<file path="config.mk">
export PLATFORM = asap7
export DESIGN_NAME = carry_normalizer_flat
export DESIGN_NICKNAME = d
export VERILOG_FILES = /design/src/rtl/carry_normalizer_if.sv /design/src/rtl/carry_normalizer.sv /design/src/flat_wrapper.sv
export SDC_FILE = /design/constraint.sdc
export NUM_CORES = 1
export LEC_CHECK = 0
export CORE_MARGIN = 2
export CORE_UTILIZATION = 35
export CORNER = TC
export DETAILED_ROUTE_END_ITERATION = 8
export DONT_BUFFER_PORTS = 1
export PLACE_DENSITY = 0.59
export SLEW_MARGIN = 20
export SYNTH_ARGS = -nofsm -noshare
export SYNTH_HDL_FRONTEND = slang
export SYNTH_SLANG_ARGS = --single-unit
</file>
<file path="constraint.sdc">
# times in ps, capacitances in fF
create_clock -name clk -period 1620 [get_ports clk]
set_clock_uncertainty 20 [all_clocks]
set_input_delay 81 -clock clk [delete_from_list [all_inputs] [get_ports clk]]
set_output_delay 81 -clock clk [all_outputs]
set_load 1 [all_outputs]
</file>
<file path="src/rtl/carry_normalizer_if.sv">
// Stream bundle for carry_normalizer: parallel redundant limbs in, canonical words out.
// The slave modport is the normalizer; the master modport is its producer/consumer side.
interface carry_normalizer_if #(
  parameter int NUM_ELEMENTS = 17,
  parameter int BIT_LEN      = 17,
  parameter int WORD_LEN     = 16
);
  localparam int NUM_LIMBS = 2 * NUM_ELEMENTS;
  localparam int CARRY_BIT = BIT_LEN - WORD_LEN + 1;
  localparam int IDX_BIT   = $clog2(NUM_LIMBS);

  logic                 in_valid;
  logic                 in_ready;
  logic [BIT_LEN-1:0]   in_limbs [NUM_LIMBS];
  logic                 out_valid;
  logic                 out_ready;
  logic [WORD_LEN-1:0]  out_word;
  logic [IDX_BIT-1:0]   out_idx;
  logic                 out_last;
  logic [CARRY_BIT-1:0] out_carry;

  modport master (
    output in_valid, in_limbs, out_ready,
    input  in_ready, out_valid, out_word, out_idx, out_last, out_carry
  );

  modport slave (
    input  in_valid, in_limbs, out_ready,
    output in_ready, out_valid, out_word, out_idx, out_last, out_carry
  );
endinterface

</file>
<file path="src/rtl/carry_normalizer.sv">
// Serial carry propagation: captures 2*NUM_ELEMENTS redundant limbs and streams the
// canonical product as WORD_LEN-bit words, least significant first, one per handshake.
module carry_normalizer #(
  parameter int NUM_ELEMENTS = 17,
  parameter int BIT_LEN      = 17,
  parameter int WORD_LEN     = 16
) (
  input  logic              clk,
  input  logic              rst_n,
  carry_normalizer_if.slave bus,
  output logic              busy
);
  localparam int NUM_LIMBS = 2 * NUM_ELEMENTS;
  localparam int CARRY_BIT = BIT_LEN - WORD_LEN + 1;
  localparam int IDX_BIT   = $clog2(NUM_LIMBS);
  localparam int SUM_W     = CARRY_BIT + WORD_LEN;
  localparam logic [IDX_BIT-1:0] LAST_IDX = IDX_BIT'(NUM_LIMBS - 1);

  generate
    if (BIT_LEN <= WORD_LEN) begin : g_bad_width
      $error("carry_normalizer: BIT_LEN must exceed WORD_LEN");
    end
  endgenerate

  typedef enum logic {IDLE, RUN} state_t;

  state_t               state_q, state_d;
  logic [CARRY_BIT-1:0] carry_q, carry_d;
  logic [IDX_BIT-1:0]   idx_q, idx_d;
  logic [BIT_LEN-1:0]   limb_buf_q [NUM_LIMBS];
  logic [BIT_LEN-1:0]   limb_buf_d [NUM_LIMBS];

  logic [SUM_W-1:0]     sum;
  logic [CARRY_BIT-1:0] next_carry;
  logic                 running;
  logic                 is_last;
  logic                 capture;
  logic                 advance;

  // SUM_W is BIT_LEN+1, so limb + carry can never overflow it.
  assign sum        = SUM_W'(limb_buf_q[idx_q]) + SUM_W'(carry_q);
  assign next_carry = sum[SUM_W-1:WORD_LEN];

  assign running = (state_q == RUN);
  assign is_last = running && (idx_q == LAST_IDX);
  assign advance = running && bus.out_ready;
  assign capture = bus.in_valid && bus.in_ready;
  assign busy    = running;

  // in_ready looks through out_ready so the next product lands on the last beat.
  assign bus.in_ready  = (state_q == IDLE) || (is_last && bus.out_ready);
  assign bus.out_valid = running;
  assign bus.out_word  = running ? sum[WORD_LEN-1:0] : '0;
  assign bus.out_idx   = running ? idx_q : '0;
  assign bus.out_last  = is_last;
  assign bus.out_carry = is_last ? next_carry : '0;

  always_comb begin
    state_d    = state_q;
    carry_d    = carry_q;
    idx_d      = idx_q;
    limb_buf_d = limb_buf_q;
    if (capture) begin
      state_d    = RUN;
      carry_d    = '0;
      idx_d      = '0;
      limb_buf_d = bus.in_limbs;
    end else if (advance) begin
      if (is_last) begin
        state_d = IDLE;
        carry_d = '0;
        idx_d   = '0;
      end else begin
        carry_d = next_carry;
        idx_d   = idx_q + IDX_BIT'(1);
      end
    end
  end

  always_ff @(posedge clk or negedge rst_n) begin
    if (!rst_n) begin
      state_q <= IDLE;
      carry_q <= '0;
      idx_q   <= '0;
    end else begin
      state_q <= state_d;
      carry_q <= carry_d;
      idx_q   <= idx_d;
    end
  end

  // The limb buffer carries no reset; its contents only matter after a capture.
  always_ff @(posedge clk) begin
    limb_buf_q <= limb_buf_d;
  end
endmodule

</file>
<file path="src/flat_wrapper.sv">
// flat-port wrapper written by rule: the top's interface ports become plain ports
module carry_normalizer_flat 
#(
  parameter int NUM_ELEMENTS = 17,
  parameter int BIT_LEN      = 17,
  parameter int WORD_LEN     = 16
)
  (clk, rst_n, busy, bus_in_valid, bus_in_limbs, bus_out_ready, bus_in_ready, bus_out_valid, bus_out_word, bus_out_idx, bus_out_last, bus_out_carry);
  carry_normalizer_if #(.NUM_ELEMENTS(NUM_ELEMENTS), .BIT_LEN(BIT_LEN), .WORD_LEN(WORD_LEN)) bus_i ();
  input  logic clk;
  input  logic rst_n;
  output logic busy;
  input wire logic [$bits(bus_i.in_valid)-1:0] bus_in_valid;
  input wire logic [$bits(bus_i.in_limbs)-1:0] bus_in_limbs;
  input wire logic [$bits(bus_i.out_ready)-1:0] bus_out_ready;
  output wire logic [$bits(bus_i.in_ready)-1:0] bus_in_ready;
  output wire logic [$bits(bus_i.out_valid)-1:0] bus_out_valid;
  output wire logic [$bits(bus_i.out_word)-1:0] bus_out_word;
  output wire logic [$bits(bus_i.out_idx)-1:0] bus_out_idx;
  output wire logic [$bits(bus_i.out_last)-1:0] bus_out_last;
  output wire logic [$bits(bus_i.out_carry)-1:0] bus_out_carry;
  assign bus_i.in_valid = bus_in_valid;
  assign bus_i.in_limbs = {>>{bus_in_limbs}};
  assign bus_i.out_ready = bus_out_ready;
  assign bus_in_ready = bus_i.in_ready;
  assign bus_out_valid = bus_i.out_valid;
  assign bus_out_word = bus_i.out_word;
  assign bus_out_idx = bus_i.out_idx;
  assign bus_out_last = bus_i.out_last;
  assign bus_out_carry = bus_i.out_carry;
  carry_normalizer #(.NUM_ELEMENTS(NUM_ELEMENTS), .BIT_LEN(BIT_LEN), .WORD_LEN(WORD_LEN)) u_core (.clk(clk), .rst_n(rst_n), .bus(bus_i), .busy(busy));
endmodule
</file>
==> impl_metrics.env <==
export IMPL_status="completed"
export IMPL_postCtsSetupBuffers=0
export IMPL_setup_viol=0
export IMPL_via_count=36000
export IMPL_dp_hpwl_um=9870
export IMPL_post_place_ws_ps=699
export IMPL_grt_ovfl_total=0
export IMPL_htree_num_levels=2
export IMPL_place_area_um2=396
export IMPL_synthCells=3232
export IMPL_io_buffers=0
export IMPL_drt_pass1_iter_count=4
export IMPL_design_die_area_um2=1450
export IMPL_yosys_warnings=1
export IMPL_root_buffer="BUFx8"
export IMPL_synth_compound_area_frac=0.264
export IMPL_synth_top_area_cell="DFFHQNx1"
export IMPL_pwr_share_comb=0.483
export IMPL_layout_drive_gt1_share=0.427
export IMPL_hold_violations=0
export IMPL_rsz0062_at_grt="no"
export IMPL_ir_worst_vdd_v=0.00156
export IMPL_relSlewSlack=0.224
export IMPL_synth_most_common_cell="AO21x1"
export IMPL_setup_tns_ps=0
export IMPL_p_per_area_nw_per_um2=4920
export IMPL_postLayoutCellArea_um2=526
export IMPL_tightest_slew_ps=248
export IMPL_finalNetCount=5120
export IMPL_track_usage=0.109
export IMPL_holdBufCountCts=676
export IMPL_cp_start_kind="register"
export IMPL_initial_core_util=0.354
export IMPL_coreArea_um2=1150
export IMPL_p_leak_nw=457
export IMPL_synth_area_um2=405
export IMPL_p_clk_frac=0.138
export IMPL_synthAdderAreaFrac=0.000504
export IMPL_synth_comb_area_leader="compound AO/OA/AOI/OAI gates"
export IMPL_synth_area_leaders="DFFHQNx1 (42%), AO21x1 (16%), NOR2x1 (8.7%)"
export IMPL_grt_pass1_vias=28100
export IMPL_period_needed_ps=1055
export IMPL_setup_ws_ps=565
export IMPL_path_clk_slew_ps=18
export IMPL_die_h_um=38.0
export IMPL_power_switching_mw=0.889
export IMPL_fp_row_count=125
export IMPL_fillers=5424
export IMPL_drv_slew=0
export IMPL_cts_resized=0
export IMPL_critical_path_class="register to primary output"
export IMPL_worstPathArrival_ps=954
export IMPL_async_flop_share=0.0153
export IMPL_whs_ps=1.17
export IMPL_tritoncts="built"
export IMPL_ys_seq_elements=587
export IMPL_cts_buffer_depth=3
export IMPL_dieWidth_um=38.0
export IMPL_routed_wl_um=14600
export IMPL_min_path_type="primary input to register"
export IMPL_grt_pass1_wl_um=18800
export IMPL_numClockSinks=587
export IMPL_wl_m2_um=5170
export IMPL_wl_m3_um=6810
export IMPL_path_max_fanout=67
export IMPL_routedWlPerCell_um=3.00
export IMPL_synth_xor_area_share=0.00237
export IMPL_synth_top_area_frac=0.416
export IMPL_diodes=0
export IMPL_pwr_share_seq=0.379
export IMPL_synth_common_cells="AO21x1 (735), DFFHQNx1 (578), NOR2x1 (405)"
export IMPL_ant_nets=0
export IMPL_drv_cap=0
export IMPL_yosysSeqAreaShare=0.424
export IMPL_grt_start_max_net_pins=181
export IMPL_drc=0
export IMPL_required_ps=1519
export IMPL_power_internal_mw=1.70
export IMPL_route_m4_wl_um=1800
export IMPL_synth_ff_type="DFFHQNx1"
export IMPL_p_sw_frac=0.344
export IMPL_end_kind="primary output"
export IMPL_syn_area_per_cell_um2=0.125
export IMPL_insertion_delay_ps=104
export IMPL_drtIter0Drc=761
export IMPL_period_share=0.651
export IMPL_area_growth_synth_to_final_pct=29.8
export IMPL_pin_count=610
export IMPL_cts_made_buffers=36
export IMPL_place_gp_congestion=0.579
export IMPL_fmax_ghz=0.948
export IMPL_synth_cell_type_count=47
export IMPL_vias_per_cell=7.38
export IMPL_synth_simple_area_share=0.226
==> power groups by stage <==
stage | registers (mW) | logic (mW) | clock network, mW
final | 0.981 | 1.25 | 0.356
after global routing | 0.991 | 1.30 | 0.369
after CTS | 0.980 | 1.18 | 0.357
after detailed placement | 0.995 | 1.02 | 0
after global placement | 0.995 | 1.02 | 0
after floorplan | 0.980 | 0.897 | 0
==> cell families (layout without fill, tap and decap cells) <==
| family | after synthesis | in the layout |
|---|---|---|
| AOI/OAI and AO/OA | 1073 | 1073 |
| DFF | 587 | 587 |
| and+or+nand+nor | 1036 | 1036 |
| other | 1 | 9 |
| xor gates and xnor gates | 6 | 6 |
| buffers and inverters | 528 | 1853 |
| adders and majority gates | 1 | 1 |
==> placed cells by master, fill, tap and decap left out, types with 3 or more instances in the layout <==
cell            n
XNOR2x2         6
BUFx8           5
INVx5           3
AO221x1        14
BUFx16f        35
BUFx24         13
AND4x1         14
AOI221x1       17
OR4x1           6
AO32x1          7
AO22x1          3
NAND2x1       218
BUFx10          9
OA211x2       186
DFFHQNx1      578
AND2x2         88
OAI21x1        27
AOI21x1         6
NOR2x1        405
AO21x1        734
TIEHIx1         9
AOI211x1        9
AND3x1        244
OA21x2         43
DFFASRHQNx1     9
AND5x1          4
OR2x2           5
INVx1         249
BUFx4f          4
NOR3x1          4
BUFx3          24
BUFx2        1496
BUFx6f          5
AOI22x1        13
OR3x1          42
==> state kept, by name, indices dropped and copies added, names as in the netlist <==
signal,flops
u_core.idx_q,6
u_core.carry_q,2
u_core.limb_buf_q,578
u_core.bus.out_valid,1
==> final timing paths <==
kind,start,cells after the start,slack [ps],end
worst max-delay path,u_core.idx_q[1],15,565,bus_out_carry[0]
worst min-delay path,bus_in_limbs[274],3,1,u_core.limb_buf_q[274]
worst max register to register,u_core.idx_q[5],10,671,u_core.idx_q[2]
worst min register to register,u_core.limb_buf_q[309],2,45,u_core.limb_buf_q[309]
max in group asynchronous,rst_n,4,1547,u_core.idx_q[3]
min in group asynchronous,rst_n,4,11,u_core.carry_q[0]
==> per-stage QoR <==
step                power (mW)  utilization  std cells
global route              2.66        0.459       4878
finish                    2.59        0.459       4878
global placement          2.01        0.345       3307
detailed placement        2.02        0.346       3308
CTS                       2.52        0.403       4050
floorplan                 1.88            -       3240
==> worst max-delay path: stages (launching register included) <==
cell and delay [ps]:
DFFASRHQNx1 60, BUFx3 79, BUFx3 107, BUFx3 102
OA211x2 60, OR3x1 19, AND3x1 25, OR3x1 16
AO32x1 31, NAND2x1 17, FAx1 31, INVx1 29
AOI211x1 27, AND5x1 92, AO31x2 42, AND3x1 40
==> cell type report <==
| class | instances | area [µm²] | share of cell area |
|---|---|---|---|
| Multi-Input combinational cell | 2116 | 200 | 0.379 |
| Sequential cell | 587 | 172 | 0.327 |
| Timing Repair Buffer | 1536 | 118 | 0.224 |
| Clock buffer | 55 | 14.1 | 0.0269 |
| Inverter | 251 | 11.0 | 0.0210 |
| Tap cell | 313 | 9.13 | 0.0173 |
| Clock inverter | 11 | 1.98 | 0.00377 |
| Tie cell | 9 | 0.394 | 0.000748 |
==> metal layers <==
layer / part of all wire / GRT usage
M7: 0 / 0
M6: 0 / 0
M5: 0.057 / 0.0503
M4: 0.12 / 0.0549
M3: 0.47 / 0.201
M2: 0.35 / 0.233
(Power assumes the default switching activity.)
